File: src/rtl/axi_config_pkg.sv
// Shared AXI constants and the sequencer state type for axi_config_init.
package axi_config_pkg;

  localparam logic [1:0] AXI_RESP_OKAY   = 2'b00;
  localparam logic [1:0] AXI_RESP_EXOKAY = 2'b01;
  localparam logic [1:0] AXI_RESP_SLVERR = 2'b10;
  localparam logic [1:0] AXI_RESP_DECERR = 2'b11;

  localparam logic [1:0] AXI_BURST_FIXED = 2'b00;
  localparam logic [1:0] AXI_BURST_INCR  = 2'b01;
  localparam logic [1:0] AXI_BURST_WRAP  = 2'b10;

  typedef enum logic [2:0] {
    ST_IDLE  = 3'd0,
    ST_LOAD  = 3'd1,
    ST_WRITE = 3'd2,
    ST_RESP  = 3'd3,
    ST_READ  = 3'd4,
    ST_RDATA = 3'd5
  } state_t;

endpackage

File: src/rtl/axi_config_init.sv
// axi_config_init: walks an externally supplied table of (addr, data, strb)
// entries and issues one single-beat AXI4 write per entry, stopping on the
// first non-OKAY response. Defining AXI_CONFIG_INIT_VERIFY_EN adds a
// read-back of every entry, compared under its byte strobes.
//
// Handshake: every channel transfers on a cycle where valid && ready are both
// high at the rising clock edge; a raised valid and its payload are held
// unchanged until that transfer, and valid never depends on ready.
module axi_config_init
  import axi_config_pkg::*;
#(
  parameter int ADDR_WIDTH  = 32,
  parameter int DATA_WIDTH  = 32,
  parameter int STRB_WIDTH  = DATA_WIDTH / 8,
  parameter int ID_WIDTH    = 8,
  parameter int NUM_ENTRIES = 16,
  parameter int IDX_WIDTH   = (NUM_ENTRIES > 1) ? $clog2(NUM_ENTRIES) : 1
) (
  input  logic                  clk,
  input  logic                  rst_n,
  input  logic                  start,
  output logic                  busy,
  output logic                  done,
  output logic                  error,
  output logic [IDX_WIDTH-1:0]  err_idx,
  output logic [IDX_WIDTH-1:0]  tbl_idx,
  input  logic [ADDR_WIDTH-1:0] tbl_addr,
  input  logic [DATA_WIDTH-1:0] tbl_data,
  input  logic [STRB_WIDTH-1:0] tbl_strb,
  output logic [ID_WIDTH-1:0]   m_axi_awid,
  output logic [ADDR_WIDTH-1:0] m_axi_awaddr,
  output logic [7:0]            m_axi_awlen,
  output logic [2:0]            m_axi_awsize,
  output logic [1:0]            m_axi_awburst,
  output logic [2:0]            m_axi_awprot,
  output logic                  m_axi_awvalid,
  input  logic                  m_axi_awready,
  output logic [DATA_WIDTH-1:0] m_axi_wdata,
  output logic [STRB_WIDTH-1:0] m_axi_wstrb,
  output logic                  m_axi_wlast,
  output logic                  m_axi_wvalid,
  input  logic                  m_axi_wready,
  input  logic [ID_WIDTH-1:0]   m_axi_bid,
  input  logic [1:0]            m_axi_bresp,
  input  logic                  m_axi_bvalid,
  output logic                  m_axi_bready,
  output logic [ID_WIDTH-1:0]   m_axi_arid,
  output logic [ADDR_WIDTH-1:0] m_axi_araddr,
  output logic [7:0]            m_axi_arlen,
  output logic [2:0]            m_axi_arsize,
  output logic [1:0]            m_axi_arburst,
  output logic [2:0]            m_axi_arprot,
  output logic                  m_axi_arvalid,
  input  logic                  m_axi_arready,
  input  logic [ID_WIDTH-1:0]   m_axi_rid,
  input  logic [DATA_WIDTH-1:0] m_axi_rdata,
  input  logic [1:0]            m_axi_rresp,
  input  logic                  m_axi_rlast,
  input  logic                  m_axi_rvalid,
  output logic                  m_axi_rready,
  output state_t                dbg_state_o
);

  localparam logic [2:0]           AXI_SIZE = 3'($clog2(STRB_WIDTH));
  localparam logic [IDX_WIDTH-1:0] LAST_IDX = IDX_WIDTH'(NUM_ENTRIES - 1);

  state_t                state_q;
  logic [IDX_WIDTH-1:0]  idx_q;
  logic [IDX_WIDTH-1:0]  err_idx_q;
  logic                  busy_q;
  logic                  done_q;
  logic                  error_q;
  logic [ADDR_WIDTH-1:0] addr_q;
  logic [DATA_WIDTH-1:0] data_q;
  logic [STRB_WIDTH-1:0] strb_q;
  logic                  awvalid_q;
  logic                  wvalid_q;
  logic                  bready_q;

`ifdef AXI_CONFIG_INIT_VERIFY_EN
  logic arvalid_q;
  logic rready_q;

  // Expand write strobes into a bit mask over the data bus.
  function automatic logic [DATA_WIDTH-1:0] byte_mask(input logic [STRB_WIDTH-1:0] s);
    logic [DATA_WIDTH-1:0] m;
    m = '0;
    for (int i = 0; i < STRB_WIDTH; i++) m[i*8 +: 8] = {8{s[i]}};
    return m;
  endfunction
`endif

  // Sequencer: one pass over the table, one write (plus optional read) per entry.
  always_ff @(posedge clk or negedge rst_n) begin
    if (!rst_n) begin
      state_q   <= ST_IDLE;
      idx_q     <= '0;
      err_idx_q <= '0;
      busy_q    <= 1'b0;
      done_q    <= 1'b0;
      error_q   <= 1'b0;
      addr_q    <= '0;
      data_q    <= '0;
      strb_q    <= '0;
      awvalid_q <= 1'b0;
      wvalid_q  <= 1'b0;
      bready_q  <= 1'b0;
`ifdef AXI_CONFIG_INIT_VERIFY_EN
      arvalid_q <= 1'b0;
      rready_q  <= 1'b0;
`endif
    end else begin
      case (state_q)
        ST_IDLE: begin
          if (start) begin
            idx_q     <= '0;
            err_idx_q <= '0;
            busy_q    <= 1'b1;
            done_q    <= 1'b0;
            error_q   <= 1'b0;
            state_q   <= ST_LOAD;
          end
        end
        ST_LOAD: begin
          addr_q    <= tbl_addr;
          data_q    <= tbl_data;
          strb_q    <= tbl_strb;
          awvalid_q <= 1'b1;
          wvalid_q  <= 1'b1;
          state_q   <= ST_WRITE;
        end
        ST_WRITE: begin
          // AW and W retire independently; leave once neither is outstanding.
          if (m_axi_awready) awvalid_q <= 1'b0;
          if (m_axi_wready)  wvalid_q  <= 1'b0;
          if ((!awvalid_q || m_axi_awready) && (!wvalid_q || m_axi_wready)) begin
            bready_q <= 1'b1;
            state_q  <= ST_RESP;
          end
        end
        ST_RESP: begin
          if (m_axi_bvalid) begin
            bready_q <= 1'b0;
            if (m_axi_bresp != AXI_RESP_OKAY) begin
              error_q   <= 1'b1;
              err_idx_q <= idx_q;
              busy_q    <= 1'b0;
              done_q    <= 1'b1;
              state_q   <= ST_IDLE;
            end else begin
`ifdef AXI_CONFIG_INIT_VERIFY_EN
              arvalid_q <= 1'b1;
              state_q   <= ST_READ;
`else
              if (idx_q == LAST_IDX) begin
                busy_q  <= 1'b0;
                done_q  <= 1'b1;
                state_q <= ST_IDLE;
              end else begin
                idx_q   <= idx_q + IDX_WIDTH'(1);
                state_q <= ST_LOAD;
              end
`endif
            end
          end
        end
`ifdef AXI_CONFIG_INIT_VERIFY_EN
        ST_READ: begin
          if (m_axi_arready) begin
            arvalid_q <= 1'b0;
            rready_q  <= 1'b1;
            state_q   <= ST_RDATA;
          end
        end
        ST_RDATA: begin
          if (m_axi_rvalid) begin
            rready_q <= 1'b0;
            if ((m_axi_rresp != AXI_RESP_OKAY) ||
                (((m_axi_rdata ^ data_q) & byte_mask(strb_q)) != '0)) begin
              error_q   <= 1'b1;
              err_idx_q <= idx_q;
              busy_q    <= 1'b0;
              done_q    <= 1'b1;
              state_q   <= ST_IDLE;
            end else if (idx_q == LAST_IDX) begin
              busy_q  <= 1'b0;
              done_q  <= 1'b1;
              state_q <= ST_IDLE;
            end else begin
              idx_q   <= idx_q + IDX_WIDTH'(1);
              state_q <= ST_LOAD;
            end
          end
        end
`endif
        default: state_q <= ST_IDLE;
      endcase
    end
  end

  assign busy        = busy_q;
  assign done        = done_q;
  assign error       = error_q;
  assign err_idx     = err_idx_q;
  assign tbl_idx     = idx_q;
  assign dbg_state_o = state_q;

  assign m_axi_awid    = '0;
  assign m_axi_awaddr  = addr_q;
  assign m_axi_awlen   = 8'd0;
  assign m_axi_awsize  = AXI_SIZE;
  assign m_axi_awburst = AXI_BURST_INCR;
  assign m_axi_awprot  = 3'd0;
  assign m_axi_awvalid = awvalid_q;
  assign m_axi_wdata   = data_q;
  assign m_axi_wstrb   = strb_q;
  assign m_axi_wlast   = 1'b1;
  assign m_axi_wvalid  = wvalid_q;
  assign m_axi_bready  = bready_q;

`ifdef AXI_CONFIG_INIT_VERIFY_EN
  assign m_axi_arid    = '0;
  assign m_axi_araddr  = addr_q;
  assign m_axi_arlen   = 8'd0;
  assign m_axi_arsize  = AXI_SIZE;
  assign m_axi_arburst = AXI_BURST_INCR;
  assign m_axi_arprot  = 3'd0;
  assign m_axi_arvalid = arvalid_q;
  assign m_axi_rready  = rready_q;

  logic unused_inputs;
  assign unused_inputs = ^{m_axi_bid, m_axi_rid, m_axi_rlast};
`else
  assign m_axi_arid    = '0;
  assign m_axi_araddr  = '0;
  assign m_axi_arlen   = 8'd0;
  assign m_axi_arsize  = 3'd0;
  assign m_axi_arburst = 2'd0;
  assign m_axi_arprot  = 3'd0;
  assign m_axi_arvalid = 1'b0;
  assign m_axi_rready  = 1'b0;

  // Read channel and response IDs have no consumer without read-back.
  logic unused_inputs;
  assign unused_inputs = ^{m_axi_bid, m_axi_rid, m_axi_rlast, m_axi_arready,
                           m_axi_rdata, m_axi_rresp, m_axi_rvalid};
`endif

endmodule
File: config.mk
export PLATFORM = asap7
export DESIGN_NAME = axi_config_init
export DESIGN_NICKNAME = d
export VERILOG_FILES = /design/src/rtl/axi_config_pkg.sv /design/src/rtl/axi_config_init.sv
export SDC_FILE = /design/constraint.sdc
export NUM_CORES = 1
export LEC_CHECK = 0
export BUFFER_PORTS_ARGS = -buffer_cell BUFx4_ASAP7_75t_R
export CELL_PAD_IN_SITES_DETAIL_PLACEMENT = 0
export CELL_PAD_IN_SITES_GLOBAL_PLACEMENT = 1
export CORE_MARGIN = 1
export CORE_UTILIZATION = 30
export CORNER = BC
export DETAILED_ROUTE_END_ITERATION = 6
export PLACE_DENSITY = 0.86
export SETUP_SLACK_MARGIN = 40.0
export SYNTH_ARGS = -nofsm -noshare
export SYNTH_HDL_FRONTEND = slang
export SYNTH_SLANG_ARGS = --single-unit
File: constraint.sdc
# times in ps, capacitances in fF
create_clock -name clk -period 200 [get_ports clk]
set_clock_uncertainty 5 [all_clocks]
set_input_delay 30 -clock clk [delete_from_list [all_inputs] [get_ports clk]]
set_output_delay 30 -clock clk [all_outputs]
set_load 5 [all_outputs]
Word-level counts from Yosys, hierarchy flattened
Cells that the tools add are included.
{"block": "classes", "addsub": 1, "multipliers": 0, "n_div": 0, "order_cmp": 0, "n_eq_ne": 13, "n_shift": 0, "muxes": 34, "bitwise_logic": 0, "reduce_logical": 17}
{"operator": "4-bit 2-to-1 mux", "count": 6}
{"operator": "1-bit 2-to-1 mux", "count": 16}
{"operator": "2-bit != test (second input constant)", "count": 8}
{"operator": "4-bit one-hot mux with 2 select lines", "count": 2}
{"operator": "1-bit one-hot mux with 2 select lines", "count": 6}
{"operator": "3-bit one-hot mux with 4 select lines", "count": 1}
{"operator": "3-bit 2-to-1 mux", "count": 3}
{"operator": "4-bit AND reduction", "count": 2}
{"operator": "2-bit nonzero test", "count": 4}
{"operator": "3-bit by 2-bit == test with 1-bit output (second input constant)", "count": 2}
{"operator": "3-bit AND reduction", "count": 2}
{"operator": "5-bit AND reduction", "count": 1}
{"operator": "4-bit by 1-bit adder with 4-bit output (second input constant)", "count": 1}
{"operator": "4-bit == test (second input constant)", "count": 1}
{"operator": "2-bit AND reduction", "count": 2}
{"operator": "3-bit by 1-bit == test with 1-bit output (second input constant)", "count": 1}
{"operator": "3-bit logical NOT", "count": 1}
{"operator": "3-bit != test (second input constant)", "count": 1}
{"operator": "1-bit logical NOT", "count": 2}
{"operator": "1-bit logical OR", "count": 2}
{"operator": "1-bit logical AND", "count": 1}
{"block": "word_totals", "register_bits": 85, "latchBits": 0, "ram_bits": 0, "romBits": 0, "in_bits": 129, "elab_cells": 77, "memories": 0}

Logic depth before layout (Yosys ltp)
{"block": "logic_depth", "word_depth": 5, "depth_mapped": 6}

Least setup slack after synthesis
No wires, ideal clock.
{"block": "synth_path", "kind": "register to register", "start": "reg state_q[0] (netlist: dbg_state_o[0])", "end": "reg err_idx_q[0] (netlist: err_idx[0])", "t_arrival_ps": 150.5, "t_required_ps": 179.7, "setup_slack_ps": 29.1, "path_stages_with_launch": 7, "n_path_buf": 2, "cell_sequence": "DFFASRHQNx1 BUFx6f NOR2x1 AOI21x1 BUFx6f OR5x1 OAI21x1"}
{"block": "synth_via", "elab_chain_len": 3, "elab_cells_between_ends": 8, "cone_classes": "4 x eq/ne; 1 x mux; 3 x reduce/logical"}
{"element": "start: declaration", "line": "axi_config_init.sv:67", "source": "state_t state_q;"}
{"element": "start signal: assignment", "line": "axi_config_init.sv:96", "source": "state_q <= ST_IDLE;"}
{"element": "start signal: assignment", "line": "axi_config_init.sv:121", "source": "state_q <= ST_LOAD;"}
{"element": "start signal: assignment", "line": "axi_config_init.sv:130", "source": "state_q <= ST_WRITE;"}
{"element": "3-bit by 2-bit == test with 1-bit output or 3-bit logical NOT (tied branches)", "line": "axi_config_init.sv:113", "source": "case (state_q)"}
{"element": "2-bit != test (no source line) or 2-bit nonzero test (tied branches)"}
{"element": "4-bit AND reduction (no source line)"}
{"element": "end signal: assignment", "line": "axi_config_init.sv:146", "source": "err_idx_q <= idx_q;"}
{"element": "end: declaration", "line": "axi_config_init.sv:69", "source": "logic [IDX_WIDTH-1:0] err_idx_q;"}
Several ways; a longest one is shown, not always the timed one.
A chain may end at the register's enable or synchronous reset.

Worst setup path after layout
{"block": "layout_path", "start": "reg state_q[1] (netlist: dbg_state_o[1])", "end": "out dbg_state_o[1]"}
{"element": "end: declaration", "line": "axi_config_init.sv:61", "source": "output state_t dbg_state_o"}
No word-level cell between the ends.

==> results_dict.tcl <==
set metrics [dict create \
    status "finished, final reports clean" \
    final_layout_size_suffix_gt1_share_pct 38.2 \
    synth_cells 463 \
    port_buffers 159 \
    cp_data_required_time_ps 165 \
    n_antenna_cell 0 \
    fin_crit_ps 177 \
    core_um2 199 \
    path_class "reg -> out" \
    post-route-period-util_pct 88.7 \
    die_w_um 16.2 \
    start_util_pct 30.5 \
    slew_viol_final 0 \
    drc_errors 0 \
    cts_tree "built" \
    hpwl_mm 1.10 \
    netlist.area_leader.share_pct 52.5 \
    vias 5124 \
    grt_max_degree 41 \
    relSlewSlack_pct 68.0 \
    fmax_ghz 5.64 \
    hold_path.class "in -> reg" \
    ys_ff_latch 84 \
    synth-warning-count 1 \
    die_area_um2 263 \
    hold_viol_final 0 \
    cts_root_buf "BUFx4" \
    synthDistinctLibCells 24 \
    tns_ps 0 \
    clock_latency_ps 48 \
    grt.busiest_layer "M2" \
    worst_pin_slew_ps 102 \
    grt_pass1_wl_mm 2.38 \
    peakVddDrop_uv 9460 \
    place_congestion 0.532 \
    grtUsagem2_pct 15.2 \
    viasPerCell 5.58 \
    crit_path_start_kind "flip-flop" \
    ys_seq_area_share_pct 52.5 \
    die_y_um 16.2 \
    first_iter_violations 72 \
    fp-row-count 52 \
    cap_violations 0 \
    ff_latch_area_um2 31.8 \
    ys_top_cells_by_area "DFFASRHQNx1 (52%), BUFx2 (13%), AO21x1 (11%), AND3x1 (10%), INVx1 (6.0%)" \
    m4_usage_pct 3.12 \
    grt-ovfl-total 0 \
    routed_wl_mm 1.62 \
    grtUsagem3_pct 12.8 \
    cp_slowest_cell "DFFASRHQNx1" \
    syn_avg_cell_area_um2 0.131 \
    path_max_fanout 3 \
    crit_arrival_ps 142 \
    syn_to_final_growth_pct 57.3 \
    clock-sinks 84 \
    gr-usage-all-layers_pct 7.10 \
    antenna_left 0 \
    multi_input_area_um2 17.3 \
    num-fill-cells 1006 \
    dr.pass1.iters 3 \
    synth_area_um2 60.7 \
    cts_max_path_buffers 2 \
    nNetsFinal 939 \
    critPathCaptureType "output port" \
    power.density_mw_per_mm2 44800 \
    finalSetupViolations 0 \
    rsz0062_at_grt "yes" \
    ioPinCount 297 \
    htreeDepth 3 \
    final_cells 919 \
    yosysTopAreaCell "DFFASRHQNx1" \
    grt_pass1_vias 4729 \
    place_inst 797 \
    critPathMaxStageDelay_ps 51 \
    clkSlewWorstSetupHoldPaths_ps 20 \
    wl_per_cell_um 1.76 \
    crit_chain "BUFx10 > INVx8 > BUFx12f" \
    numCtsBuffers 9 \
    p_leak_nw 50.7 \
]
-- cells by family after synthesis --
group	share of synthesized area [%]
other	0.144
flip-flops	52.5
AO/OA/AOI/OAI	14.3
AND/OR/NAND/NOR	13.7
buffers and inverters	19.3
-- final timing paths --
path	from	to	slack, ps	cells past startpoint
max	dbg_state_o[1]$_DFFE_PN0P_	dbg_state_o[1]	23	3
min	tbl_addr[21]	m_axi_awaddr[21]$_DFFE_PN0P_	3	3
max reg2reg	dbg_state_o[1]$_DFFE_PN0P_	m_axi_awaddr[31]$_DFFE_PN0P_	25	4
min reg2reg	m_axi_wdata[8]$_DFFE_PN0P_	m_axi_wdata[8]$_DFFE_PN0P_	43	2
max in group asynchronous	rst_n	m_axi_awaddr[17]$_DFFE_PN0P_	124	4
min in group asynchronous	rst_n	dbg_state_o[1]$_DFFE_PN0P_	10	3
-- Yosys cell counts --
| master | count |
|---|---|
| BUFx2 | 106 |
| DFFASRHQNx1 | 84 |
| INVx1 | 83 |
| AO21x1 | 76 |
| AND3x1 | 71 |
| AOI21x1 | 7 |
| OAI21x1 | 4 |
| OR5x1 | 4 |
| AND2x2 | 3 |
| NAND2x1 | 3 |
| NOR2x1 | 3 |
| OR3x1 | 3 |
| AOI22x1 | 2 |
| BUFx6f | 2 |
| OA21x2 | 2 |
| OR4x1 | 2 |
| AND3x4 | 1 |
| AND4x1 | 1 |
| INVx2 | 1 |
| OA211x2 | 1 |
| OA22x2 | 1 |
| OR2x2 | 1 |
| TIEHIx1 | 1 |
| TIELOx1 | 1 |
-- registers in the layout, summed over array words and instances, names as in the netlist --
register	flops
busy	1
dbg_state_o	2
done	1
err_idx	4
error	1
m_axi_awaddr	32
m_axi_awvalid	1
m_axi_bready	1
m_axi_wdata	32
m_axi_wstrb	4
m_axi_wvalid	1
tbl_idx	4
-- cell type report --
cell class | count | area share (%)
Clock buffer | 12 | 1.53
Clock inverter | 4 | 0.581
Inverter | 84 | 4.07
Multi-Input combinational cell | 186 | 18.1
Sequential cell | 84 | 33.4
Tap cell | 104 | 3.18
Tie cell | 168 | 7.70
Timing Repair Buffer | 277 | 31.4
-- worst max-delay path: cells and delay by family, from the launching register on --
family   cells  cell delay [ps]
buf+inv      3               41
flops        1               51
-- through the flow --
step | area [µm²] | hold slack, ps | util [%] | setup WS [ps] | total power [mW]
after global routing | 95.4 | 0.00584 | 48.0 | 14.5 | 4.40
after CTS | 88.8 | 0.0246 | 44.7 | 21.9 | 4.02
after detailed placement | 80.8 | 33.6 | 40.7 | 8.98 | 3.32
final | 95.4 | 2.94 | 48.0 | 22.6 | 4.27
after floorplan | 68.0 | 8.10 | - | 30.7 | 2.66
after global placement | 80.8 | 33.0 | 40.7 | 9.26 | 3.31
-- report_power, final --
part / leakage (nW) / total [mW] / internal (mW) / switching, mW
Combinational: 39.8 / 2.72 / 1.29 / 1.43
Sequential: 9.48 / 1.12 / 1.02 / 0.102
Clock: 1.44 / 0.427 / 0.194 / 0.233
Total: 50.7 / 4.27 / 2.50 / 1.76
-- cell usage in the layout, fill, tap and decap left out --
master,synthesis,final
AO21x1,76,76
OA22x2,1,1
BUFx12f,0,8
OR5x1,4,4
NAND2x1,3,2
BUFx10,0,1
OA211x2,1,1
AOI21x1,7,8
AND3x4,1,1
NAND2x2,0,1
BUFx3,0,43
CKINVDCx5p33,0,1
BUFx6f,2,36
NOR2x1,3,2
INVx2,1,5
OR3x1,3,3
NOR2x2,0,1
INVx1,83,77
BUFx4,0,85
BUFx12,0,2
INVx3,0,3
TIEHIx1,1,87
TIELOx1,1,81
INVx4,0,1
INVx8,0,1
AND2x4,0,1
BUFx4f,0,61
OA21x2,2,2
OR2x2,1,1
AND3x1,71,71
OR4x1,2,2
AND2x2,3,2
AOI22x1,2,2
OAI21x1,4,4
DFFASRHQNx1,84,84
AND4x1,1,1
BUFx2,106,53
-- timing repair --
item / 4_1_cts / 5_1_grt
cloned: 5 / 6
hold buffers: 18 / 34
setup buffers: 28 / 15
pin swaps: 10 / 65
endpoints found under the setup margin: 112 / 162
resized for setup: 65 / 98
endpoints found under the hold margin: 54 / 34
-- layer usage --
metal / vias up / wire, µm
M7: - / 0
M2: 2692 / 583
M3: 362 / 740
M6: 0 / 0
M4: 154 / 170
M1: 1916 / -
M5: 0 / 128
Note: power is estimated with default switching activity, not from simulation.
